File: src/rtl/multicycle_ctrl_fsm.sv
// Main control FSM for the multicycle processor: sequences each instruction through
// its states and drives datapath selects plus the unconditional write strobes.
module multicycle_ctrl_fsm (
    input  logic       CLK,
    input  logic       RESET,
    input  logic [1:0] Op,
    input  logic [5:0] Funct,
    input  logic [3:0] Rd,
    output logic       PCS,
    output logic       RegW,
    output logic       MemW,
    output logic [1:0] FlagW,
    output logic       NoWrite,
    output logic       IRWrite,
    output logic       NextPC,
    output logic       AdrSrc,
    output logic [1:0] ResultSrc,
    output logic       ALUSrcA,
    output logic [1:0] ALUSrcB,
    output logic [1:0] ALUControl,
    output logic [3:0] State
);

    localparam logic [3:0] FETCH    = 4'd0;
    localparam logic [3:0] DECODE   = 4'd1;
    localparam logic [3:0] MEMADR   = 4'd2;
    localparam logic [3:0] MEMREAD  = 4'd3;
    localparam logic [3:0] MEMWB    = 4'd4;
    localparam logic [3:0] MEMWRITE = 4'd5;
    localparam logic [3:0] EXECR    = 4'd6;
    localparam logic [3:0] EXECI    = 4'd7;
    localparam logic [3:0] ALUWB    = 4'd8;
    localparam logic [3:0] BRANCH   = 4'd9;

    logic [3:0] state_q, state_d;
    logic [1:0] alu_ctrl_dec;
    logic [1:0] flagw_dec;
    logic       nowrite_dec;
    logic       rd_is_pc;

    always_ff @(posedge CLK) begin
        if (RESET) state_q <= FETCH;
        else       state_q <= state_d;
    end

    always_comb begin
        state_d = FETCH;
        case (state_q)
            FETCH:  state_d = DECODE;
            DECODE: begin
                case (Op)
                    2'b01:   state_d = MEMADR;
                    2'b00:   state_d = Funct[5] ? EXECI : EXECR;
                    2'b10:   state_d = BRANCH;
                    default: state_d = FETCH;
                endcase
            end
            MEMADR:  state_d = Funct[0] ? MEMREAD : MEMWRITE;
            MEMREAD: state_d = MEMWB;
            EXECR:   state_d = ALUWB;
            EXECI:   state_d = ALUWB;
            default: state_d = FETCH;
        endcase
    end

    // Data-processing decode; CMP and unsupported commands both suppress the register write.
    always_comb begin
        alu_ctrl_dec = 2'b00;
        flagw_dec    = 2'b00;
        nowrite_dec  = 1'b0;
        case (Funct[4:1])
            4'b0100: begin alu_ctrl_dec = 2'b00; flagw_dec = {Funct[0], Funct[0]}; end
            4'b0010: begin alu_ctrl_dec = 2'b01; flagw_dec = {Funct[0], Funct[0]}; end
            4'b0000: begin alu_ctrl_dec = 2'b10; flagw_dec = {Funct[0], 1'b0}; end
            4'b1100: begin alu_ctrl_dec = 2'b11; flagw_dec = {Funct[0], 1'b0}; end
            4'b1010: begin alu_ctrl_dec = 2'b01; flagw_dec = 2'b11; nowrite_dec = 1'b1; end
            default: begin alu_ctrl_dec = 2'b00; flagw_dec = 2'b00; nowrite_dec = 1'b1; end
        endcase
    end

    assign rd_is_pc = (Rd == 4'b1111);

    always_comb begin
        PCS        = 1'b0;
        RegW       = 1'b0;
        MemW       = 1'b0;
        FlagW      = 2'b00;
        NoWrite    = 1'b0;
        IRWrite    = 1'b0;
        NextPC     = 1'b0;
        AdrSrc     = 1'b0;
        ResultSrc  = 2'b00;
        ALUSrcA    = 1'b0;
        ALUSrcB    = 2'b00;
        ALUControl = 2'b00;
        case (state_q)
            FETCH: begin
                ALUSrcA   = 1'b1;
                ALUSrcB   = 2'b10;
                ResultSrc = 2'b10;
                IRWrite   = 1'b1;
                NextPC    = 1'b1;
            end
            DECODE: begin
                ALUSrcA   = 1'b1;
                ALUSrcB   = 2'b10;
                ResultSrc = 2'b10;
            end
            MEMADR:  ALUSrcB = 2'b01;
            MEMREAD: AdrSrc  = 1'b1;
            MEMWB: begin
                ResultSrc = 2'b01;
                RegW      = 1'b1;
                PCS       = rd_is_pc;
            end
            MEMWRITE: begin
                AdrSrc = 1'b1;
                MemW   = 1'b1;
            end
            // Flags are only written in the execute cycle, when ALUFlags are valid.
            EXECR, EXECI: begin
                ALUSrcB    = (state_q == EXECI) ? 2'b01 : 2'b00;
                ALUControl = alu_ctrl_dec;
                FlagW      = flagw_dec;
                NoWrite    = nowrite_dec;
            end
            ALUWB: begin
                RegW    = 1'b1;
                NoWrite = nowrite_dec;
                PCS     = rd_is_pc;
            end
            BRANCH: begin
                ALUSrcB   = 2'b01;
                ResultSrc = 2'b10;
                PCS       = 1'b1;
            end
            default: ;
        endcase
    end

    assign State = state_q;

endmodule

File: config.mk
export PLATFORM = asap7
export DESIGN_NAME = multicycle_ctrl_fsm
export DESIGN_NICKNAME = d
export VERILOG_FILES = /design/src/rtl/multicycle_ctrl_fsm.sv
export SDC_FILE = /design/constraint.sdc
export NUM_CORES = 1
export LEC_CHECK = 0
export BUFFER_PORTS_ARGS = -buffer_cell BUFx2_ASAP7_75t_R
export CORE_MARGIN = 1.2
export CORE_UTILIZATION = 40
export CORNER = TC
export DETAILED_ROUTE_END_ITERATION = 8
export PLACE_DENSITY = 0.74
export RECOVER_POWER = 25
export REMOVE_ABC_BUFFERS = 1
export SLEW_MARGIN = 20
export SYNTH_ARGS = -nofsm -noshare
export SYNTH_HDL_FRONTEND = slang
export SYNTH_SLANG_ARGS = --single-unit
File: constraint.sdc
# times in ps, capacitances in fF
create_clock -name CLK -period 325 [get_ports CLK]
set_input_delay 81.25 -clock CLK [delete_from_list [all_inputs] [get_ports CLK]]
set_output_delay 81.25 -clock CLK [all_outputs]
set_load 1 [all_outputs]
; Yosys cells after proc, flatten, opt, wreduce, memory -nomap -nowiden
; Index checks and enable logic that the tools add are counted.
[totals]
ff_bits = 4
latchBits = 0
ramBits = 0
rom_bits = 0
in_bits = 14
out_inout_bits = 20
memories = 0
[op_classes]
addsub = 0
multipliers = 0
n_div = 0
order_cmp = 0
n_eq_ne = 16
shift = 0
n_mux = 19
bitwise_logic = 0
reduce_logical = 14
[ops]
columns = operator, count
row1 = 4-bit by 3-bit equality test with 1-bit output (second input constant), 5
row2 = 4-bit equality test (second input constant), 5
row3 = 4-bit one-hot mux with 5 select lines, 1
row4 = 2-bit one-hot mux with 3 select lines, 3
row5 = 2-bit OR reduction, 8
row6 = 4-bit by 2-bit equality test with 1-bit output (second input constant), 3
row7 = 4-bit one-hot mux with 3 select lines, 1
row8 = 1-bit two-way mux, 9
row9 = 4-bit logical NOT, 2
row10 = 3-bit OR reduction, 2
row11 = 4-bit by 1-bit equality test with 1-bit output (second input constant), 1
row12 = 2-bit two-way mux, 2
row13 = 2-bit one-hot mux with 2 select lines, 1
row14 = 4-bit OR reduction, 1
row15 = 3-bit two-way mux, 1
row16 = 2-bit by 1-bit equality test with 1-bit output (second input constant), 1
row17 = 2-bit equality test (second input constant), 1
row18 = 2-bit logical NOT, 1
row19 = 1-bit one-hot mux with 2 select lines, 1

; Logic depth before layout (Yosys ltp)
; Gate-level depths: netlist of run 1.
[depth]
ltp_word = 4
mapped_depth = 4
mapped_depth_nobuf = 3

; Worst setup path before layout of run 1
; Ideal clock, no wire load.
[synth_path]
kind = reg-to-output
startpoint = reg state_q[1], in the netlist State[1]
endpoint = out ALUControl[1]
arrival_ps = 155.4
required_ps = 243.8
setup_slack_ps = 88.4
path_stages_with_launch = 4
path_buffers = 0
cell_sequence = DFFHQNx1 INVx2 AND4x1 AND3x2
[synth_between]
elab_chain_len = 3
elab_cells_between_ends = 4
classes_between = eq/ne: 2 / mux: 1 / reduce/logical: 1
[synth_lines]
columns = element, line
row1 = "start, declared", 35  ; logic [3:0] state_q, state_d;
row2 = "start signal, assigned", 43  ; else state_q <= state_d;
row3 = 4-bit by 3-bit equality test with 1-bit output, 96  ; case (state_q)
row4 = 2-bit OR reduction (no source line) (*), n/a
row5 = 2-bit two-way mux (*), 96
row6 = "end, declared", 20  ; output logic [1:0] ALUControl,
; Every way passes the cells marked *; elsewhere a longest branch is shown, timed or not.

; Worst setup path in the final report of run 1
[layout_path]
startpoint = reg state_q[2], in the netlist State[2]
endpoint = out ALUControl[1]
; Same word-level chain as after synthesis.

==> results of run 1 <==
metal layers:
layer	routed length, um	vias to the layer above
M3	72	56
M2	66	374
M1	-	296
M4	23	13
M5	10	0
M7	0	-
M6	0	0
power breakdown:
part	internal [mW]	switching (mW)
registers	0.0163	0.00280
clock network	0.00926	0.00514
logic	0.0146	0.0108
total	0.0402	0.0188
path summary, 6_finish.rpt:
| kind | start | to | slack [ps] | cells past startpoint |
|---|---|---|---|---|
| setup reg to reg | State[0] | State[3] | 134 | 3 |
| hold reg to reg | State[0] | State[2] | 97 | 2 |
| hold / removal | Funct[0] | State[2] | 80 | 3 |
| setup / recovery | State[2] | ALUControl[1] | 16 | 4 |
through the flow:
step | instance area (sq um) | setup WS (ps) | total power, mW | instances | utilization, %
finish | 10.1 | 16.3 | 0.0590 | 128 | 60.1
global route | 10.1 | 8.50 | 0.0618 | 128 | 60.1
global placement | 9.91 | 44.6 | 0.0448 | 125 | 58.9
detailed placement | 9.91 | 44.6 | 0.0451 | 125 | 58.9
CTS | 10.1 | 8.36 | 0.0593 | 128 | 60.2
floorplan | 6.55 | 57.0 | 0.0339 | 61 | -
cell type report:
class                           instances  area, sq um  area share (%)
Clock buffer                            3        0.219            2.16
Inverter                               11        0.598            5.91
Multi-Input combinational cell         46         4.77            47.1
Sequential cell                         4         1.18            11.7
Tap cell                               30        0.875            8.65
Timing Repair Buffer                   34         2.48            24.5
what timing repair did:
action	in CTS	in global routing
hold buffers	0	0
endpoints found under the setup margin	0	1
setup buffers	0	0
gates resized for setup	0	1
cells in the final DEF, fill, tap and decap left out, types with 3 or more instances in the layout:
cell and count:
AND2x2 4, AND3x1 10, BUFx2 37, AND4x1 5
AO21x1 3, INVx1 8, OA211x2 4, OA21x2 6
DFFHQNx1 3
kinds of logic after synthesis:
family,count (synthesis),synth area share [%]
AOI/OAI and AO/OA,17,26.5
xor gates and xnor gates,2,4.65
and+or+nand+nor,27,34.9
DFF,4,16.2
buffers and inverters,17,17.8
worst max-delay path, stage by stage (launching register included):
cell and delay [ps]:
DFFHQNx2 84, INVx5 17, AND4x1 42, AND3x2 32
BUFx2 19
==> metrics.md, run 1 <==
| Metric | Value |
|---|---|
| Yosys top cell by area | DFFHQNx1 |
| M2 Track Usage GR | between 10% and 20% |
| Clock transition at path regs | 9 ps |
| Number of synthesized register bits | 4 |
| GR peak layer | M2 |
| Initial DRC Count | 0 |
| Post-synth top cells | 10 x AND3x1, 7 x INVx1, 6 x OA21x2 |
| Largest register FFs | 4 |
| Initial Util | between 40 and 50% |
| FP Rows | 15 |
| Top FF cell, synth | DFFHQNx1 |
| Drt wl/cell | around 1.3 um |
| # diodes | 0 |
| GRT M3 Usage | roughly 8.4% |
| CTS tree | done |
| Cell Pwr Density | roughly 6000 mW/mm^2 |
| Worst-Skew Late Latency | 33 ps |
| Most common cell in the netlist | AND3x1 |
| Final setup viols | 0 |
| First-pass GRT wire length | roughly 260 um |
| CTS buffer count | 3 |
| IO Port Bufs | 33 |
| Post-synth ARST share | 0% |
| Worst slew margin | 71.0% |
| CP arrival | 227 ps |
| F_max | 3240 MHz |
| Clock tree sinks | 4 |
| Core Region | around 17 sq um |
| Synth warnings | 1 |
| Post-DP HPWL | approximately 150 um |
| Layout Area Growth over Synthesis | 40.2% |
| First-pass iteration count of the detailed router | 1 |
| Hold Violations, Final | 0 |
| Die ar. | around 44 sq um |
| CTS Buffer Depth | 2 |
| # Max-Cap Violations | 0 |
| Top cells by area, synth | DFFHQNx1 16%, AND3x1 12%, OA21x2 8.5%, AND4x1 7.1%, OA211x2 6.5% |
| CP endpoint kind | primary output |
| Fraction of layout cells with a size suffix above 1 | about two thirds |
| Worst-margin pin slew | around 93 ps |
| Final nets | between 100 and 150 |
| Setup crit start kind | flop |
| Worst-path fanout max | 10 |
| Worst vdd ir | approximately 1.6 mV |
| Setup TNS | 0 ps |
| DRC | 0 |
| Final worst path period share | roughly 95% |
| Min-delay worst type | input pin to flop |
| Synth Cell Area | just over 7 sq um |
| Io pins | 34 |
| Routability congestion estimate | between 0.5 and 0.6 |
| Leak | ~9.9 nW |
| GRT Residual Overflow | 0 |
| GRT M4 Usage | between 1.5 and 2% |
| H-tree Lvls | 1 |
| Global Route Usage Sum | under 10% |
| Final Max Tran Viols | 0 |
| Mapped Cells | between 60 and 70 |
| Synth top area share | between 10% and 20% |
| Vias per inst | 5.77 |
| RSZ-0062 raised after global routing | false |
| Total wire length | 172 um |
| Die height | ~6.6 um |
| CP Class | flop to primary output |
| Die Wd | ~6.6 um |
| # fillers | 110 |
| Via count | 739 |
| Worst EP required | approximately 240 ps |
| Vias in the first global route | about 670 |
| Final hold slack | 79.6 ps |
| Sequential fraction of the synthesis area | between 10% and 20% |
| Clock Tree Root | BUFx2 |
| Largest net degree at the start of global routing | 15 |
| Clk_skew | roughly 1.1 ps |
| Post-route ant nets | 0 |
| Status | complete, no violations |
| Synth cell types | 25 |
| Mapped Avg Cell Area | 0.108 sq um |
| Fin crit period | roughly 300 ps |
(Power assumes the default switching activity.)
==> run 2, diff against run 1 <==
--- a/config.mk
+++ b/config.mk
@@ -13,6 +13,7 @@
 export PLACE_DENSITY = 0.74
 export RECOVER_POWER = 25
 export REMOVE_ABC_BUFFERS = 1
+export SETUP_SLACK_MARGIN = 50.0
 export SLEW_MARGIN = 20
 export SYNTH_ARGS = -nofsm -noshare
 export SYNTH_HDL_FRONTEND = slang
==> metrics.md, run 2 (same netlist as run 1, synthesis figures left out) <==
| Metric | Value |
|---|---|
| Pwr Total | about 0.062 mW |
| CTS Buffer Depth | 2 |
| FP Rows | 15 |
| Flop pwr share | roughly 29% |
| DRC | 0 |
| Cell Pwr Density | around 5700 mW/mm^2 |
| Final hold slack | ~80 ps |
| Setup crit start kind | flop |
| Status | complete, no violations |
| Largest net degree at the start of global routing | 15 |
| Die height | between 6 and 7 um |
| Logic pwr share | a little under half |
| Final worst path period share | between 90 and 100% |
| Largest register FFs | 4 |
| Worst slew margin | between 70 and 80% |
| RSZ-0062 raised after global routing | true |
| Setup slack, reg-to-reg | 129 ps |
| Hold path cells | 3 |
| Hold Violations, Final | 0 |
| Switching Share | 31.2% |
| Clk_skew | between 1 and 1.5 ps |
| CTS buffer count | 3 |
| Clock tree sinks | 4 |
| Vias per inst | between 5 and 6 |
| Leak | between 10 and 15 nW |
| Fin crit period | just over 300 ps |
| Post-route ant nets | 0 |
| GRT Residual Overflow | 0 |
| CTS tree | done |
| Worst vdd ir | about 2.2 mV |
| Vias in the first global route | 712 |
| Die ar. | 44.2 sq um |
| Post-route setup slack | 23.0 ps |
| Core Region | about 17 sq um |
| Worst slack, placed | 44.6 ps |
| Worst EP required | approximately 240 ps |
| Worst reg2reg path depth | 4 |
| First-pass GRT wire length | 290 um |
| Clock Tree Root | BUFx2 |
| Clock transition at path regs | roughly 8.8 ps |
| Initial Util | a little over two fifths |
| Drt wl/cell | around 1.4 um |
| CP arrival | roughly 220 ps |
| Switch Pwr | ~0.019 mW |
| Post-CTS Hold Buffers | 0 |
| # Max-Cap Violations | 0 |
| Final Max Tran Viols | 0 |
| Layout Area Growth over Synthesis | 50.3% |
| Commonest non-fill, non-tap cells in the layout | 33 x BUFx2, 12 x BUFx3, 10 x AND3x1 |
| First-pass iteration count of the detailed router | 2 |
| Global Route Usage Sum | 5.09% |
| Clk pwr share | about a quarter |
| Final nets | between 100 and 150 |
| F_max | around 3300 MHz |
| H-tree Lvls | 1 |
| Worst-path fanout max | 5 |
| R2r startpoint | State[3] |
| Setup TNS | 0 ps |
| Commonest non-fill, non-tap cell in the layout | BUFx2 |
| Io pins | 34 |
| Total wire length | about 180 um |
| # diodes | 0 |
| Routability congestion estimate | around 0.55 |
| Min-delay worst type | input pin to flop |
| Via count | 757 |
| Fraction of layout cells with a size suffix above 1 | between 60% and 70% |
| CP endpoint kind | primary output |
| Hold path startpoint | Funct[0] |
| Final setup viols | 0 |
| IO Port Bufs | 33 |
| P_int | between 0.04 and 0.05 mW |
| # fillers | between 100 and 150 |
| Worst-Skew Late Latency | about 33 ps |
| Min-Delay Endpoint | State[2] |
| CP Class | flop to primary output |
| Initial DRC Count | 5 |
| Post-DP HPWL | 147 um |
| Worst-margin pin slew | 71.1 ps |
| Critical R2R Capture | State[1] |
| Die Wd | 6.65 um |
==> run 2: how the worst max path moves through the flow <==
| stage | from | endpoint | depth (start not counted) |
|---|---|---|---|
| 2_1_floorplan | State[1] | ALUControl[1] | 3 |
| 3_3_place_gp | State[2] | ALUControl[1] | 4 |
| 3_5_place_dp | State[2] | ALUControl[1] | 4 |
| 4_1_cts | State[2] | FlagW[0] | 4 |
| 5_1_grt | State[3] | ALUSrcB[0] | 4 |
| 6_report | State[2] | ResultSrc[1] | 4 |
==> run 2: worst max-delay path, cell delays in order (launching register included) <==
cell and delay (ps):
DFFHQNx1 78, BUFx3 35, AND4x1 35, OR2x2 21, BUFx2 17
==> run 2: through the flow <==
step	cells	instance area (sq um)	utilization (%)
floorplan	61	6.55	-
global placement	125	9.91	58.9
detailed placement	125	9.91	58.9
CTS	135	10.8	64.3
global route	136	10.8	64.4
finish	136	10.8	64.4
==> run 2: layout make-up <==
class	count	area [sq um]	area share [%]
clock buffers	3	0.219	2.02
flip-flops and latches	4	1.18	10.9
well taps	30	0.875	8.06
multi-input cells	46	4.78	44.1
inverters	11	0.554	5.11
repair buffers	42	3.24	29.8
==> run 2: metal layers <==
metal	global-route usage (%)	vias up	wire [um]
M7	0	-	0
M6	0	0	0
M5	2.42	0	10
M4	1.76	13	23
M3	9.46	50	80
M2	11.3	384	70
M1	-	310	-
==> run 2: power groups by stage <==
| stage | registers, mW | logic, mW | clock network (mW) |
|---|---|---|---|
| floorplan | 0.0197 | 0.0142 | 0 |
| global placement | 0.0193 | 0.0255 | 0 |
| detailed placement | 0.0193 | 0.0258 | 0 |
| CTS | 0.0182 | 0.0293 | 0.0145 |
| global route | 0.0178 | 0.0310 | 0.0155 |
| finish | 0.0177 | 0.0294 | 0.0144 |
==> run 2: what timing repair did <==
action                     CTS  global route
setup endpoints to repair   14            12
gates resized for setup      7             3
cloned                       0             0
setup buffers                7             1
pin swaps                    3             2
==> run 3, diff against run 2 <==
==> constraint.sdc (replaced) <==
# times in ps, capacitances in fF
create_clock -name CLK -period 290 [get_ports CLK]
set_input_delay 72.5 -clock CLK [delete_from_list [all_inputs] [get_ports CLK]]
set_output_delay 72.5 -clock CLK [all_outputs]
set_load 1 [all_outputs]
==> metrics.md, run 3 (same netlist as run 1, synthesis figures left out) <==
| Metric | Value |
|---|---|
| Clock transition at path regs | about 9.1 ps |
| Final worst path period share | between 90 and 100% |
| Critical R2R Capture | State[3] |
| GRT M3 Usage | 11.1% |
| Worst vdd ir | 1.97 mV |
| Io pins | 34 |
| Layout Area Growth over Synthesis | 56.8% |
| Die height | 6.65 um |
| P_int | between 0.04 and 0.05 mW |
| RSZ-0062 raised after global routing | true |
| Initial DRC Count | 23 |
| Routability congestion estimate | 0.525 |
| GR peak layer | M3 |
| H-tree Lvls | 1 |
| CP arrival | about 210 ps |
| Min-delay worst type | input pin to flop |
| Clk_skew | ~1.1 ps |
| DRC | 0 |
| Setup TNS | 0 ps |
| Worst EP required | 218 ps |
| Worst-path fanout max | 5 |
| Clock tree sinks | 4 |
| # diodes | 0 |
| Area of the multi-input gates | ~4.8 sq um |
| Pwr Total | about 0.071 mW |
| Logic pwr share | between 40 and 50% |
| Design area | ~11 sq um |
| Total wire length | 191 um |
| Switching Share | between 30 and 40% |
| Post-CTS Hold Buffers | 0 |
| Worst-Skew Late Latency | 34 ps |
| Commonest non-fill, non-tap cells in the layout | 28 x BUFx2, 19 x BUFx3, 10 x AND3x1 |
| IO Port Bufs | 33 |
| First-pass iteration count of the detailed router | 2 |
| Largest net degree at the start of global routing | 9 |
| Status | complete, no violations |
| Final Max Tran Viols | 0 |
| CP Class | flop to primary output |
| Drt wl/cell | 1.37 um |
| CTS tree | done |
| # Max-Cap Violations | 0 |
| Final hold slack | ~73 ps |
| Hold Violations, Final | 0 |
| FP Rows | 15 |
| CP startpoint | State[2] |
| Worst-margin pin slew | 46.1 ps |
| CP endpoint kind | primary output |
| Worst setup path endpoint | ALUControl[1] |
| CTS Buffer Depth | 2 |
| Largest register FFs | 4 |
| First-pass GRT wire length | ~320 um |
| Vias in the first global route | about 760 |
| # fillers | 118 |
| Worst reg2reg path depth | 5 |
| Setup crit start kind | flop |
| GRT Residual Overflow | 0 |
| R2r startpoint | State[1] |
| F_max | between 3000 and 4000 MHz |
| Cell Pwr Density | ~6300 mW/mm^2 |
| Clock Tree Root | BUFx2 |
| Worst slew margin | a little under nine tenths |
| FF+latch area | 1.20 sq um |
| Fraction of layout cells with a size suffix above 1 | a little under three quarters |
| Clk pwr share | between 20% and 30% |
| DP Area | approximately 10 sq um |
| Via count | 769 |
| Global Route Usage Sum | under 10% |
| Flop pwr share | 28.4% |
| Leak | approximately 13 nW |
| Fin crit period | 283 ps |
| GRT M4 Usage | 2.15% |
| Die Wd | approximately 6.6 um |
| Setup slack, reg-to-reg | between 60 and 70 ps |
| Post-route ant nets | 0 |
| Final setup viols | 0 |
| Die ar. | between 40 and 50 sq um |
| CTS buffer count | 3 |
| Switch Pwr | around 0.022 mW |
| Post-DP HPWL | between 150 and 200 um |
| M2 Track Usage GR | 10.8% |
| Initial Util | 42.9% |
| Core Region | 16.8 sq um |
| Commonest non-fill, non-tap cell in the layout | BUFx2 |
| Vias per inst | between 5 and 6 |
| Final nets | between 100 and 150 |
-- run 3: cell types whose count changed in the layout (fill, tap and decap cells not counted) --
| cell | delta |
|---|---|
| BUFx2 | -5 |
| BUFx3 | +7 |
| BUFx6f | +1 |
| DFFHQNx1 | -1 |
| DFFHQNx2 | +1 |
| INVx1 | -2 |
| INVx2 | +1 |
| INVx4 | +1 |
-- run 3: worst min path at each step --
stage / startpoint / endpoint / slack, ps / depth (start not counted)
after floorplan: Funct[0] / State[2] / 84 / 2
after global placement: State[1] / State[1] / 94 / 3
after detailed placement: State[1] / State[1] / 93 / 3
after CTS: Funct[0] / State[2] / 72 / 3
after global routing: Funct[0] / State[2] / 72 / 3
final: Funct[0] / State[2] / 73 / 3
-- run 3: power groups by stage --
stage / clock [mW] / sequential (mW) / combinational [mW]
2_1_floorplan: 0 / 0.0221 / 0.0159
3_3_place_gp: 0 / 0.0203 / 0.0312
3_5_place_dp: 0 / 0.0203 / 0.0314
4_1_cts: 0.0165 / 0.0202 / 0.0344
5_1_grt: 0.0181 / 0.0203 / 0.0367
6_report: 0.0163 / 0.0202 / 0.0348
-- run 3: metrics by stage --
stage               instances  util, %  worst slack (ps)
floorplan                  61        -              30.7
global placement          128     60.4              30.0
detailed placement        128     60.4              30.1
CTS                       138     67.0              5.05
global route              139     67.2            0.0169
finish                    139     67.2              7.29
-- run 3: layout make-up --
class                   count  area share (%)
clock buffers               3            1.93
multi-input cells          46            42.3
flip-flops and latches      4            10.6
well taps                  30            7.73
inverters                  11            5.41
repair buffers             45            32.1
-- run 3: worst max-delay path, stage by stage, from the launching register on --
cell and delay (ps):
DFFHQNx1 55, BUFx6f 26, INVx5 8, AND4x2 40, AND3x2 30, BUFx3 17
-- run 3: what timing repair did --
item                       4_1_cts  5_1_grt
pin swaps                        7        4
resized for setup               14        3
cloned                           0        0
setup buffers                    7        1
setup endpoints to repair       16       17
-- run 3: metal layers --
metal	wire length (um)	part of all wire, %
M7	0	0
M2	66	35
M6	0	0
M5	12	6.3
M3	86	45
M4	26	14
